`src/rtl/gt_miss_ctrl_if.sv`:
```
// Bus bundle between the fetch unit / memory side and the miss controller.
// The master side presents lookups and memory data. The slave side is the
// controller, which returns stall, strobes, fill data and statistics.
interface gt_miss_ctrl_if #(
  parameter int LINE_W = 256,
  parameter int SAT_W  = 16
);
  logic              lookup_valid;
  logic [31:0]       lookup_addr;
  logic              dm_hit;
  logic              victim_hit;
  logic              dm_slot_valid;
  logic [LINE_W-1:0] mem_rdata;
  logic              stall;
  logic              mem_req;
  logic [26:0]       mem_line_addr;
  logic              swap_en;
  logic              evict_en;
  logic              fill_en;
  logic [LINE_W-1:0] fill_data;
  logic [26:0]       fill_line_addr;
  logic [SAT_W-1:0]  hit_count;
  logic [SAT_W-1:0]  miss_count;
  logic              busy;

  modport master (
    output lookup_valid, lookup_addr, dm_hit, victim_hit, dm_slot_valid, mem_rdata,
    input  stall, mem_req, mem_line_addr, swap_en, evict_en, fill_en,
           fill_data, fill_line_addr, hit_count, miss_count, busy
  );

  modport slave (
    input  lookup_valid, lookup_addr, dm_hit, victim_hit, dm_slot_valid, mem_rdata,
    output stall, mem_req, mem_line_addr, swap_en, evict_en, fill_en,
           fill_data, fill_line_addr, hit_count, miss_count, busy
  );
endinterface

```
`src/rtl/gt_miss_ctrl.sv`:
```
// Miss controller for a direct-mapped instruction cache with a victim buffer.
// Hits in the direct map cost nothing. Victim hits take a single swap cycle.
// Misses issue one fixed-latency memory request, optionally evict the
// displaced line, then fill. All strobes and status are registered; only
// stall is combinational so the fetch unit can freeze in the lookup cycle.
module gt_miss_ctrl #(
  parameter int MEM_LATENCY = 4,
  parameter int LINE_W      = 256,
  parameter int SAT_W       = 16
) (
  input  logic           CLK,
  input  logic           CLEAR_BAR,
  gt_miss_ctrl_if.slave  bus
);

  typedef enum logic [2:0] {
    ST_IDLE     = 3'd0,
    ST_SWAP     = 3'd1,
    ST_MEM_WAIT = 3'd2,
    ST_EVICT    = 3'd3,
    ST_FILL     = 3'd4
  } state_t;

  localparam logic [3:0] LAT_C = 4'(MEM_LATENCY);

  state_t            state_q;
  logic [3:0]        wait_cnt_q;
  logic              mem_req_q;
  logic              swap_en_q;
  logic              evict_en_q;
  logic              fill_en_q;
  logic              busy_q;
  logic [26:0]       line_addr_q;
  logic [LINE_W-1:0] fill_data_q;
  logic [SAT_W-1:0]  hit_cnt_q;
  logic [SAT_W-1:0]  miss_cnt_q;
  logic              unused_addr_s;

  // Saturating increment: an all-ones count stays at all-ones.
  function automatic logic [SAT_W-1:0] sat_inc(input logic [SAT_W-1:0] val);
    if (&val) begin
      return val;
    end else begin
      return val + SAT_W'(1);
    end
  endfunction

  // Byte offset within a line is irrelevant to the controller.
  assign unused_addr_s = ^bus.lookup_addr[4:0];

  // Controller FSM with its registered strobes, latched line data and counters.
  always_ff @(posedge CLK or negedge CLEAR_BAR) begin
    if (!CLEAR_BAR) begin
      state_q     <= ST_IDLE;
      wait_cnt_q  <= 4'd0;
      mem_req_q   <= 1'b0;
      swap_en_q   <= 1'b0;
      evict_en_q  <= 1'b0;
      fill_en_q   <= 1'b0;
      busy_q      <= 1'b0;
      line_addr_q <= 27'd0;
      fill_data_q <= '0;
      hit_cnt_q   <= '0;
      miss_cnt_q  <= '0;
    end else begin
      // Strobes are one cycle wide unless re-armed below.
      mem_req_q  <= 1'b0;
      swap_en_q  <= 1'b0;
      evict_en_q <= 1'b0;
      fill_en_q  <= 1'b0;
      case (state_q)
        ST_IDLE: begin
          if (bus.lookup_valid) begin
            if (bus.dm_hit) begin
              hit_cnt_q <= sat_inc(hit_cnt_q);
              busy_q    <= 1'b0;
            end else if (bus.victim_hit) begin
              hit_cnt_q <= sat_inc(hit_cnt_q);
              state_q   <= ST_SWAP;
              swap_en_q <= 1'b1;
              busy_q    <= 1'b1;
            end else begin
              miss_cnt_q  <= sat_inc(miss_cnt_q);
              line_addr_q <= bus.lookup_addr[31:5];
              wait_cnt_q  <= LAT_C;
              state_q     <= ST_MEM_WAIT;
              mem_req_q   <= 1'b1;
              busy_q      <= 1'b1;
            end
          end else begin
            busy_q <= 1'b0;
          end
        end
        ST_SWAP: begin
          state_q <= ST_IDLE;
          busy_q  <= 1'b0;
        end
        ST_MEM_WAIT: begin
          // The memory line is valid during the last wait cycle only.
          if (wait_cnt_q <= 4'd1) begin
            fill_data_q <= bus.mem_rdata;
            wait_cnt_q  <= 4'd0;
            if (bus.dm_slot_valid) begin
              state_q    <= ST_EVICT;
              evict_en_q <= 1'b1;
            end else begin
              state_q   <= ST_FILL;
              fill_en_q <= 1'b1;
            end
          end else begin
            wait_cnt_q <= wait_cnt_q - 4'd1;
          end
        end
        ST_EVICT: begin
          state_q   <= ST_FILL;
          fill_en_q <= 1'b1;
        end
        ST_FILL: begin
          state_q <= ST_IDLE;
          busy_q  <= 1'b0;
        end
        default: begin
          state_q <= ST_IDLE;
          busy_q  <= 1'b0;
        end
      endcase
    end
  end

  // The fetch unit must freeze in the very cycle a non-direct-map lookup is seen.
  assign bus.stall = (state_q != ST_IDLE) | (bus.lookup_valid & ~bus.dm_hit);

  assign bus.mem_req        = mem_req_q;
  assign bus.swap_en        = swap_en_q;
  assign bus.evict_en       = evict_en_q;
  assign bus.fill_en        = fill_en_q;
  assign bus.busy           = busy_q;
  assign bus.mem_line_addr  = line_addr_q;
  assign bus.fill_line_addr = line_addr_q;
  assign bus.fill_data      = fill_data_q;
  assign bus.hit_count      = hit_cnt_q;
  assign bus.miss_count     = miss_cnt_q;

endmodule

```
`src/flat_wrapper.sv`:
```
// flat-port wrapper written by rule: the top's interface ports become plain ports
module gt_miss_ctrl_flat 
#(
  parameter int MEM_LATENCY = 4,
  parameter int LINE_W      = 256,
  parameter int SAT_W       = 16
)
  (CLK, CLEAR_BAR, bus_lookup_valid, bus_lookup_addr, bus_dm_hit, bus_victim_hit, bus_dm_slot_valid, bus_mem_rdata, bus_stall, bus_mem_req, bus_mem_line_addr, bus_swap_en, bus_evict_en, bus_fill_en, bus_fill_data, bus_fill_line_addr, bus_hit_count, bus_miss_count, bus_busy);
  gt_miss_ctrl_if #(.LINE_W(LINE_W), .SAT_W(SAT_W)) bus_i ();
  input  logic CLK;
  input  logic CLEAR_BAR;
  input wire logic [$bits(bus_i.lookup_valid)-1:0] bus_lookup_valid;
  input wire logic [$bits(bus_i.lookup_addr)-1:0] bus_lookup_addr;
  input wire logic [$bits(bus_i.dm_hit)-1:0] bus_dm_hit;
  input wire logic [$bits(bus_i.victim_hit)-1:0] bus_victim_hit;
  input wire logic [$bits(bus_i.dm_slot_valid)-1:0] bus_dm_slot_valid;
  input wire logic [$bits(bus_i.mem_rdata)-1:0] bus_mem_rdata;
  output wire logic [$bits(bus_i.stall)-1:0] bus_stall;
  output wire logic [$bits(bus_i.mem_req)-1:0] bus_mem_req;
  output wire logic [$bits(bus_i.mem_line_addr)-1:0] bus_mem_line_addr;
  output wire logic [$bits(bus_i.swap_en)-1:0] bus_swap_en;
  output wire logic [$bits(bus_i.evict_en)-1:0] bus_evict_en;
  output wire logic [$bits(bus_i.fill_en)-1:0] bus_fill_en;
  output wire logic [$bits(bus_i.fill_data)-1:0] bus_fill_data;
  output wire logic [$bits(bus_i.fill_line_addr)-1:0] bus_fill_line_addr;
  output wire logic [$bits(bus_i.hit_count)-1:0] bus_hit_count;
  output wire logic [$bits(bus_i.miss_count)-1:0] bus_miss_count;
  output wire logic [$bits(bus_i.busy)-1:0] bus_busy;
  assign bus_i.lookup_valid = bus_lookup_valid;
  assign bus_i.lookup_addr = bus_lookup_addr;
  assign bus_i.dm_hit = bus_dm_hit;
  assign bus_i.victim_hit = bus_victim_hit;
  assign bus_i.dm_slot_valid = bus_dm_slot_valid;
  assign bus_i.mem_rdata = bus_mem_rdata;
  assign bus_stall = bus_i.stall;
  assign bus_mem_req = bus_i.mem_req;
  assign bus_mem_line_addr = bus_i.mem_line_addr;
  assign bus_swap_en = bus_i.swap_en;
  assign bus_evict_en = bus_i.evict_en;
  assign bus_fill_en = bus_i.fill_en;
  assign bus_fill_data = bus_i.fill_data;
  assign bus_fill_line_addr = bus_i.fill_line_addr;
  assign bus_hit_count = bus_i.hit_count;
  assign bus_miss_count = bus_i.miss_count;
  assign bus_busy = bus_i.busy;
  gt_miss_ctrl #(.MEM_LATENCY(MEM_LATENCY), .LINE_W(LINE_W), .SAT_W(SAT_W)) u_core (.CLK(CLK), .CLEAR_BAR(CLEAR_BAR), .bus(bus_i));
endmodule
```
`config.mk`:
```
export PLATFORM = asap7
export DESIGN_NAME = gt_miss_ctrl_flat
export DESIGN_NICKNAME = d
export VERILOG_FILES = /design/src/rtl/gt_miss_ctrl_if.sv /design/src/rtl/gt_miss_ctrl.sv /design/src/flat_wrapper.sv
export SDC_FILE = /design/constraint.sdc
export NUM_CORES = 1
export LEC_CHECK = 0
export BUFFER_PORTS_ARGS = -buffer_cell BUFx2_ASAP7_75t_R
export CAP_MARGIN = 20
export CORE_MARGIN = 1.2
export CORE_UTILIZATION = 53
export CORNER = BC
export DETAILED_ROUTE_END_ITERATION = 16
export PLACE_DENSITY = 0.85
export SLEW_MARGIN = 10
export SYNTH_ARGS = -nofsm -noshare
export SYNTH_HDL_FRONTEND = slang
export SYNTH_SLANG_ARGS = --single-unit
```
`constraint.sdc`:
```
# times in ps, capacitances in fF
create_clock -name CLK -period 410 [get_ports CLK]
set_clock_uncertainty 10 [all_clocks]
set_input_delay 41 -clock CLK [delete_from_list [all_inputs] [get_ports CLK]]
set_output_delay 41 -clock CLK [all_outputs]
set_load 3 [all_outputs]
```
==> tab_implementation.tex, run 1 <==
\begin{tabular}{lr}
\hline
Metric & Value \\
\hline
\multicolumn{2}{l}{\textbf{Timing}} \\
\quad Final critical path time including I/O delays and setup & 301.6 ps \\
\quad Max-slew headroom & 19.23\% \\
\quad Portion of the clock cycle consumed by the worst path in the final layout & 73.55\% \\
\quad Final Worst Setup Slack & 108.4 ps \\
\quad Max Freq & 3316 MHz \\
\quad Setup total negative slack & 0 ps \\
\quad Final hold violation count & 0 \\
\quad Actual transition at the worst max-transition pin & 258.5 ps \\
\quad Setup repair after global routing missed its margin & no \\
\quad Setup violations, final & 0 \\
\quad Max Slew Vio Count & 0 \\
\multicolumn{2}{l}{\textbf{Global routing}} \\
\quad Total routing usage reported by global routing & 17.10\% \\
\quad Pin count of the biggest net entering global routing & 83 \\
\quad Overflow left after global routing & 0 \\
\quad Number of global-route vias before repair & 19250 \\
\quad First-pass GRT wire length & 10930 um \\
\multicolumn{2}{l}{\textbf{Clock network}} \\
\quad CTS clk-pin slew, worst paths & 13 ps \\
\quad Hold-fix buffer count after cts & 509 \\
\quad CTS max path bufs & 3 \\
\quad Root Driver & BUFx4 \\
\quad Post-CTS Repair Setup Buffers & 0 \\
\quad CTS H-tree lvls & 2 \\
\quad Number of gates resized after cts & 0 \\
\quad Number of sinks handled by clock tree synthesis & 327 \\
\quad Source-to-sink clock delay at the later pin of the worst-skew pair & 74 ps \\
\quad Total clock buffers created by CTS & 37 \\
\quad TritonCTS clock tree & done \\
\multicolumn{2}{l}{\textbf{Flow run}} \\
\quad Max-capacitance violation count & 0 \\
\multicolumn{2}{l}{\textbf{Finish}} \\
\quad Proportion of layout cells with a drive suffix above 1 & 63.17\% \\
\quad Seq. cell area & 124.0 um2 \\
\quad N\_diodes & 0 \\
\quad Final Core Density & 82.42\% \\
\quad Area of combinational cells with multiple inputs & 68.02 um2 \\
\quad Layout Nets & 3247 \\
\quad Number of fill cells & 1186 \\
\quad Area Growth Syn to Fin & 52.09\% \\
\multicolumn{2}{l}{\textbf{Critical path}} \\
\quad Critical path, cell by cell & NAND2x1, OR3x4, BUFx6f, OR2x2, OA21x2 \\
\quad Largest stage delay on the critical path & 65 ps \\
\quad Arrival time of data at the critical path endpoint & 359 ps \\
\quad Critical-path cell with the highest stage delay & OR3x4 \\
\quad Max Fanout on Critical Path & 65 \\
\quad Critical path start-end classification & flip-flop to flip-flop \\
\quad Startpoint Class & flip-flop \\
\quad Crit path required time & 467 ps \\
\quad Element type at the critical path end & flip-flop \\
\multicolumn{2}{l}{\textbf{Power and ir drop}} \\
\quad Standby leakage power & 0.1718 uW \\
\quad Comb power frac & 50.9\% \\
\quad Peak supply drop & 6.098 mV \\
\quad Sequential fraction of design power & 35.4\% \\
\quad Power density normalized to cell area & 20750 nW/um2 \\
\quad Internal power & 4162 uW \\
\quad Switching Fraction & 38.20\% \\
\quad Share of total power in the clock network & 13.7\% \\
\quad Switching power of the nets & 2573 uW \\
\multicolumn{2}{l}{\textbf{Synthesis}} \\
\quad Most used standard cells in the synthesized netlist & INVx1 (332), DFFASRHQNx1 (327), OA21x2 (262) \\
\quad Flip-flop cell with the highest count after synthesis & DFFASRHQNx1 \\
\quad Cell type with the largest total area after synthesis & DFFASRHQNx1 \\
\quad Asr flop ratio synth & 100.0\% \\
\quad Distinct cell type count after synthesis & 31 \\
\quad Syn Inst Count & 1446 \\
\quad Netlist area before placement & 213.4 um2 \\
\quad Register area share after synthesis & 58.09\% \\
\quad Count of synthesis-stage warnings from yosys & 1 \\
\quad Most used standard cell by instance count after synthesis & INVx1 \\
\quad Cells taking the most area after synthesis & DFFASRHQNx1 (58\%), OA21x2 (13\%), OR2x2 (11\%) \\
\quad Avg Inst Size Synth & 0.1476 um2 \\
\quad Seq cells post-synth & 327 \\
\quad Fraction of post-synthesis cell area in the top cell type by area & 58.09\% \\
\multicolumn{2}{l}{\textbf{Drt}} \\
\quad Via count normalized by instance count & 6.911 \\
\quad DR DRC count & 0 \\
\quad Total via count after detailed routing & 21580 \\
\quad 1st-iter DRT viols & 536 \\
\quad Pre-antenna DRT Iters & 6 \\
\quad Wire length reported by the detailed router & 8325 um \\
\quad Number of nets with antenna violations after detailed routing & 0 \\
\quad DR WL/cell & 2.667 um \\
\multicolumn{2}{l}{\textbf{Placement}} \\
\quad Pre-CTS setup slack & 135.4 ps \\
\quad Final weighted congestion in routability-driven placement & 0.5919 \\
\quad Count of buffers from port buffering & 636 \\
\quad Detailed Place HPWL & 4491 um \\
\multicolumn{2}{l}{\textbf{Run status}} \\
\quad Outcome & finished, final reports clean \\
\multicolumn{2}{l}{\textbf{Floorplanning}} \\
\quad Top Ports & 642 \\
\quad Row Count & 73 \\
\quad Initial cell density of the core & 54.19\% \\
\quad Die outline width & 22.47 um \\
\quad Die outline area & 504.7 um2 \\
\quad Floorplan core area & 393.8 um2 \\
\quad Die span in y & 22.47 um \\
\multicolumn{2}{l}{\textbf{Hold path}} \\
\quad Worst hold path type & input port to async pin \\
\hline
\end{tabular}
final cells by class:
type,count,share of cell area (%)
well taps,146,1.312
flip-flops and latches,327,38.19
inverters,333,4.492
tie cells,327,4.407
repair buffers,1235,28.07
multi-input cells,692,20.96
clock inverters,1,0.02695
clock buffers,61,2.547
kinds of logic (layout without fill, tap and decap cells):
logic type / Yosys count / in the layout / synth area share, %
compound gates: 309 / 309 / 14.77
xor+xnor: 26 / 26 / 2.015
buf+inv: 426 / 1630 / 10.05
flops: 327 / 327 / 58.09
other cells: 1 / 327 / 0.02050
simple gates: 357 / 357 / 15.06
flip-flops by register name (all words and copies together) (netlist names):
name                       cells
u_core.bus.fill_line_addr     27
u_core.bus.fill_en             1
u_core.bus.miss_count         16
u_core.bus.fill_data         256
u_core.bus.busy                1
u_core.bus.swap_en             1
u_core.bus.mem_req             1
u_core.bus.hit_count          16
u_core.state_q                 3
u_core.wait_cnt_q              4
u_core.bus.evict_en            1
path summary, 6_finish.rpt:
kind	cells after the start	slack, ps	endpoint	start
worst max-delay path	5	108	u_core.bus.fill_data[58]$_DFFE_PN0P_	u_core.state_q[0]$_DFFE_PN0P_
worst min-delay path	4	2	u_core.bus.fill_data[0]$_DFFE_PN0P_	CLEAR_BAR
worst max register to register	5	108	u_core.bus.fill_data[58]$_DFFE_PN0P_	u_core.state_q[0]$_DFFE_PN0P_
worst min register to register	1	30	u_core.bus.miss_count[15]$_DFFE_PN0P_	u_core.bus.miss_count[15]$_DFFE_PN0P_
max in group asynchronous	5	268	u_core.bus.fill_data[27]$_DFFE_PN0P_	CLEAR_BAR
min in group CLK	5	5	u_core.bus.swap_en$_DFF_PN0_	bus_dm_hit
through the flow:
step	instance area, um2	hold WS [ps]	power [uW]	instances
after floorplan	227.7	14.10	4518	1772
after global placement	274.0	29.43	5465	2481
after detailed placement	274.0	28.99	5504	2481
after CTS	319.5	-17.78	6500	3052
after global routing	324.6	0.8383	6850	3122
final	324.6	2.104	6736	3122
worst max-delay path: cells and delay by family, from the launching register on:
kind,cells,cell delay [ps]
AOI/OAI and AO/OA,1,15
buffers and inverters,1,33
DFF,1,56
and+or+nand+nor,3,131
metal layers:
metal	routed length (um)	global-route usage, %
M4	1591	8.671
M6	6	0
M5	588	6.887
M7	0	0
M2	1952	32.31
M3	4186	36.23
power by group through the flow:
stage	Combinational [uW]	Sequential, uW	Clock [uW]
6_report	3430	2380	924
5_1_grt	3500	2400	952
4_1_cts	3270	2330	898
3_5_place_dp	3140	2360	0
3_3_place_gp	3120	2350	0
2_1_floorplan	2190	2330	0
layout by cell type, fill, tap and decap left out, drive strengths merged, types with 2 or more instances in the layout:
| cell type | instances |
|---|---|
| OR5 | 10 |
| NOR3 | 2 |
| AND4 | 9 |
| AOI211 | 2 |
| AND3 | 7 |
| XNOR2 | 26 |
| NAND2 | 4 |
| TIEHI | 327 |
| AND2 | 32 |
| DFFASRHQN | 327 |
| AND5 | 3 |
| AO21 | 30 |
| INV | 334 |
| OA211 | 7 |
| AOI21 | 3 |
| OA21 | 262 |
| OR2 | 259 |
| OR4 | 10 |
| BUF | 1296 |
| NOR2 | 9 |
| OR3 | 11 |
| AO32 | 2 |
Note: power is estimated with default switching activity, not from simulation.
==> run 2, diff against run 1 <==
--- a/config.mk
+++ b/config.mk
@@ -8,10 +8,10 @@
 export BUFFER_PORTS_ARGS = -buffer_cell BUFx2_ASAP7_75t_R
 export CAP_MARGIN = 20
 export CORE_MARGIN = 1.2
-export CORE_UTILIZATION = 53
+export CORE_UTILIZATION = 46
 export CORNER = BC
 export DETAILED_ROUTE_END_ITERATION = 16
-export PLACE_DENSITY = 0.85
+export PLACE_DENSITY = 0.79
 export SLEW_MARGIN = 10
 export SYNTH_ARGS = -nofsm -noshare
 export SYNTH_HDL_FRONTEND = slang
==> constraint.sdc (replaced) <==
# times in ps, capacitances in fF
create_clock -name CLK -period 250 [get_ports CLK]
set_clock_uncertainty 10 [all_clocks]
set_input_delay 25 -clock CLK [delete_from_list [all_inputs] [get_ports CLK]]
set_output_delay 25 -clock CLK [all_outputs]
set_load 3 [all_outputs]
==> tab_implementation.tex, run 2 (synthesized netlist as in run 1, its figures left out) <==
\begin{tabular}{lr}
\hline
Metric & Value \\
\hline
\multicolumn{2}{l}{\textbf{Placement}} \\
\quad Pre-CTS setup slack & 19.45 ps \\
\quad Final weighted congestion in routability-driven placement & 0.5920 \\
\quad Count of buffers from port buffering & 636 \\
\quad Cells after DPL & 2516 \\
\quad Detailed Place HPWL & 4466 um \\
\multicolumn{2}{l}{\textbf{Global routing}} \\
\quad M3 Track Usage GR & 28.74\% \\
\quad M4 capacity usage during global routing & 6.657\% \\
\quad Overflow left after global routing & 0 \\
\quad Total routing usage reported by global routing & 13.88\% \\
\quad Busiest layer in global routing & M3 \\
\quad Pin count of the biggest net entering global routing & 66 \\
\quad Number of global-route vias before repair & 18600 \\
\quad Grt M2 use & 28.08\% \\
\quad First-pass GRT wire length & 10150 um \\
\multicolumn{2}{l}{\textbf{Floorplanning}} \\
\quad Floorplan core area & 458.4 um2 \\
\quad Die span in y & 23.94 um \\
\quad Die outline area & 573.1 um2 \\
\quad Row Count & 79 \\
\quad Initial cell density of the core & 46.55\% \\
\quad Top Ports & 642 \\
\quad Die outline width & 23.94 um \\
\multicolumn{2}{l}{\textbf{Clock network}} \\
\quad CTS clk-pin slew, worst paths & 21 ps \\
\quad Number of sinks handled by clock tree synthesis & 327 \\
\quad TritonCTS clock tree & done \\
\quad CTS max path bufs & 3 \\
\quad Root Driver & BUFx8 \\
\quad Source-to-sink clock delay at the later pin of the worst-skew pair & 68 ps \\
\quad Total clock buffers created by CTS & 18 \\
\quad CTS H-tree lvls & 1 \\
\multicolumn{2}{l}{\textbf{Drt}} \\
\quad Wire length on M4 & 1476 um \\
\quad Pre-antenna DRT Iters & 6 \\
\quad Wire length reported by the detailed router & 8192 um \\
\quad Wire length the detailed router placed on M2 & 2061 um \\
\quad M3 wire length & 4076 um \\
\quad Via count normalized by instance count & 6.488 \\
\quad Number of nets with antenna violations after detailed routing & 0 \\
\quad 1st-iter DRT viols & 460 \\
\quad Total via count after detailed routing & 22160 \\
\quad DR WL/cell & 2.398 um \\
\quad DR DRC count & 0 \\
\multicolumn{2}{l}{\textbf{Timing}} \\
\quad Final Worst Setup Slack & 4.286 ps \\
\quad Setup violations, final & 0 \\
\quad Setup total negative slack & 0 ps \\
\quad Max Slew Vio Count & 0 \\
\quad Max-slew headroom & 18.70\% \\
\quad Actual transition at the worst max-transition pin & 260.1 ps \\
\quad Max Freq & 4070 MHz \\
\quad Final critical path time including I/O delays and setup & 245.7 ps \\
\quad Portion of the clock cycle consumed by the worst path in the final layout & 98.29\% \\
\quad Final hold violation count & 0 \\
\multicolumn{2}{l}{\textbf{Finish}} \\
\quad Max FFs per register & 256 \\
\quad Proportion of layout cells with a drive suffix above 1 & 66.39\% \\
\quad Most common cell after layout, fill and taps aside & BUFx2 \\
\quad Number of fill cells & 1471 \\
\quad Commonest cells after routing, fill and taps aside & BUFx2 (1501), INVx1 (332), DFFASRHQNx1 (327), TIEHIx1 (327), OA21x2 (262) \\
\quad Non-filler cells in the finished layout & 3416 \\
\quad Area Growth Syn to Fin & 62.77\% \\
\quad N\_diodes & 0 \\
\quad Layout Nets & 3540 \\
\quad Final Core Density & 75.77\% \\
\multicolumn{2}{l}{\textbf{Critical path}} \\
\quad Arrival time of data at the critical path endpoint & 286 ps \\
\quad Number of cells on the worst reg-to-reg path & 6 \\
\quad Crit path required time & 290 ps \\
\quad Critical path start-end classification & flip-flop to flip-flop \\
\quad Max Fanout on Critical Path & 50 \\
\quad Register-to-register path setup slack & 4 ps \\
\quad Worst reg2reg startpoint & u\_core.wait\_cnt\_q[1]\$\_DFFE\_PN0P\_ \\
\quad Startpoint Class & flip-flop \\
\quad Destination of the worst register-to-register timing path & u\_core.bus.fill\_data[123]\$\_DFFE\_PN0P\_ \\
\quad Element type at the critical path end & flip-flop \\
\multicolumn{2}{l}{\textbf{Power and ir drop}} \\
\quad Standby leakage power & 0.2017 uW \\
\quad Peak supply drop & 21.74 mV \\
\quad Power density normalized to cell area & 32330 nW/um2 \\
\quad Total power consumption of the routed design & 11230 uW \\
\multicolumn{2}{l}{\textbf{Hold path}} \\
\quad Worst hold path type & input port to async pin \\
\multicolumn{2}{l}{\textbf{Run status}} \\
\quad Outcome & finished, final reports clean \\
\multicolumn{2}{l}{\textbf{Flow run}} \\
\quad Max-capacitance violation count & 0 \\
\hline
\end{tabular}
## run 2: what timing repair did
action                                 in CTS  in global routing
hold buffers                              512                354
gates resized for setup                     0                  2
setup buffers                               0                  2
endpoints found under the hold margin     362                124
setup endpoints to repair                   0                 56
## run 2: layout make-up
class | count | area, um2 | area share [%]
well taps | 158 | 4.607 | 1.326
flip-flops and latches | 327 | 124.0 | 35.69
clock buffers | 24 | 6.823 | 1.964
clock inverters | 8 | 0.9185 | 0.2644
tie cells | 327 | 14.30 | 4.118
multi-input cells | 692 | 68.07 | 19.60
repair buffers | 1547 | 114.1 | 32.84
inverters | 333 | 14.59 | 4.201
## run 2: worst max path at each step
| stage | startpoint | to | slack, ps | cells after the start |
|---|---|---|---|---|
| 2_1_floorplan | u_core.state_q[0]$_DFFE_PN0P_ | u_core.bus.miss_count[1]$_DFFE_PN0P_ | 27 | 6 |
| 3_3_place_gp | u_core.state_q[2]$_DFFE_PN0P_ | u_core.bus.fill_line_addr[23]$_DFFE_PN0P_ | 21 | 6 |
| 3_5_place_dp | u_core.state_q[2]$_DFFE_PN0P_ | u_core.bus.fill_line_addr[17]$_DFFE_PN0P_ | 19 | 6 |
| 4_1_cts | u_core.state_q[2]$_DFFE_PN0P_ | u_core.bus.fill_line_addr[18]$_DFFE_PN0P_ | 3 | 7 |
| 5_1_grt | u_core.wait_cnt_q[1]$_DFFE_PN0P_ | u_core.bus.fill_data[133]$_DFFE_PN0P_ | -1 | 6 |
| 6_report | u_core.wait_cnt_q[1]$_DFFE_PN0P_ | u_core.bus.fill_data[123]$_DFFE_PN0P_ | 4 | 6 |
## run 2: worst max-delay path, cell delays in order (launching register included)
cell	delay, ps
DFFASRHQNx1	55
NAND3x1	27
OR3x4	32
BUFx6f	28
OR2x2	26
BUFx2	13
OA21x2	16
## run 2: stage by stage
stage | area (um2) | hold slack, ps
2_1_floorplan | 227.7 | -1.904
3_3_place_gp | 276.2 | 24.59
3_5_place_dp | 276.2 | 26.58
6_report | 347.4 | 0.2303
4_1_cts | 321.3 | -30.16
5_1_grt | 347.4 | 0.5629
## run 2: layer usage
metal,part of all wire (%),vias up
M4,18,491
M7,0.17,-
M6,0.049,8
M2,25,11350
M1,-,7605
M5,6.8,10
M3,50,2699
## run 2: where the power goes
part | internal, uW | switching (uW) | total [uW]
Combinational | 2780 | 3080 | 5860
Sequential | 3430 | 419 | 3850
Clock | 795 | 726 | 1520
Total | 7010 | 4230 | 11200
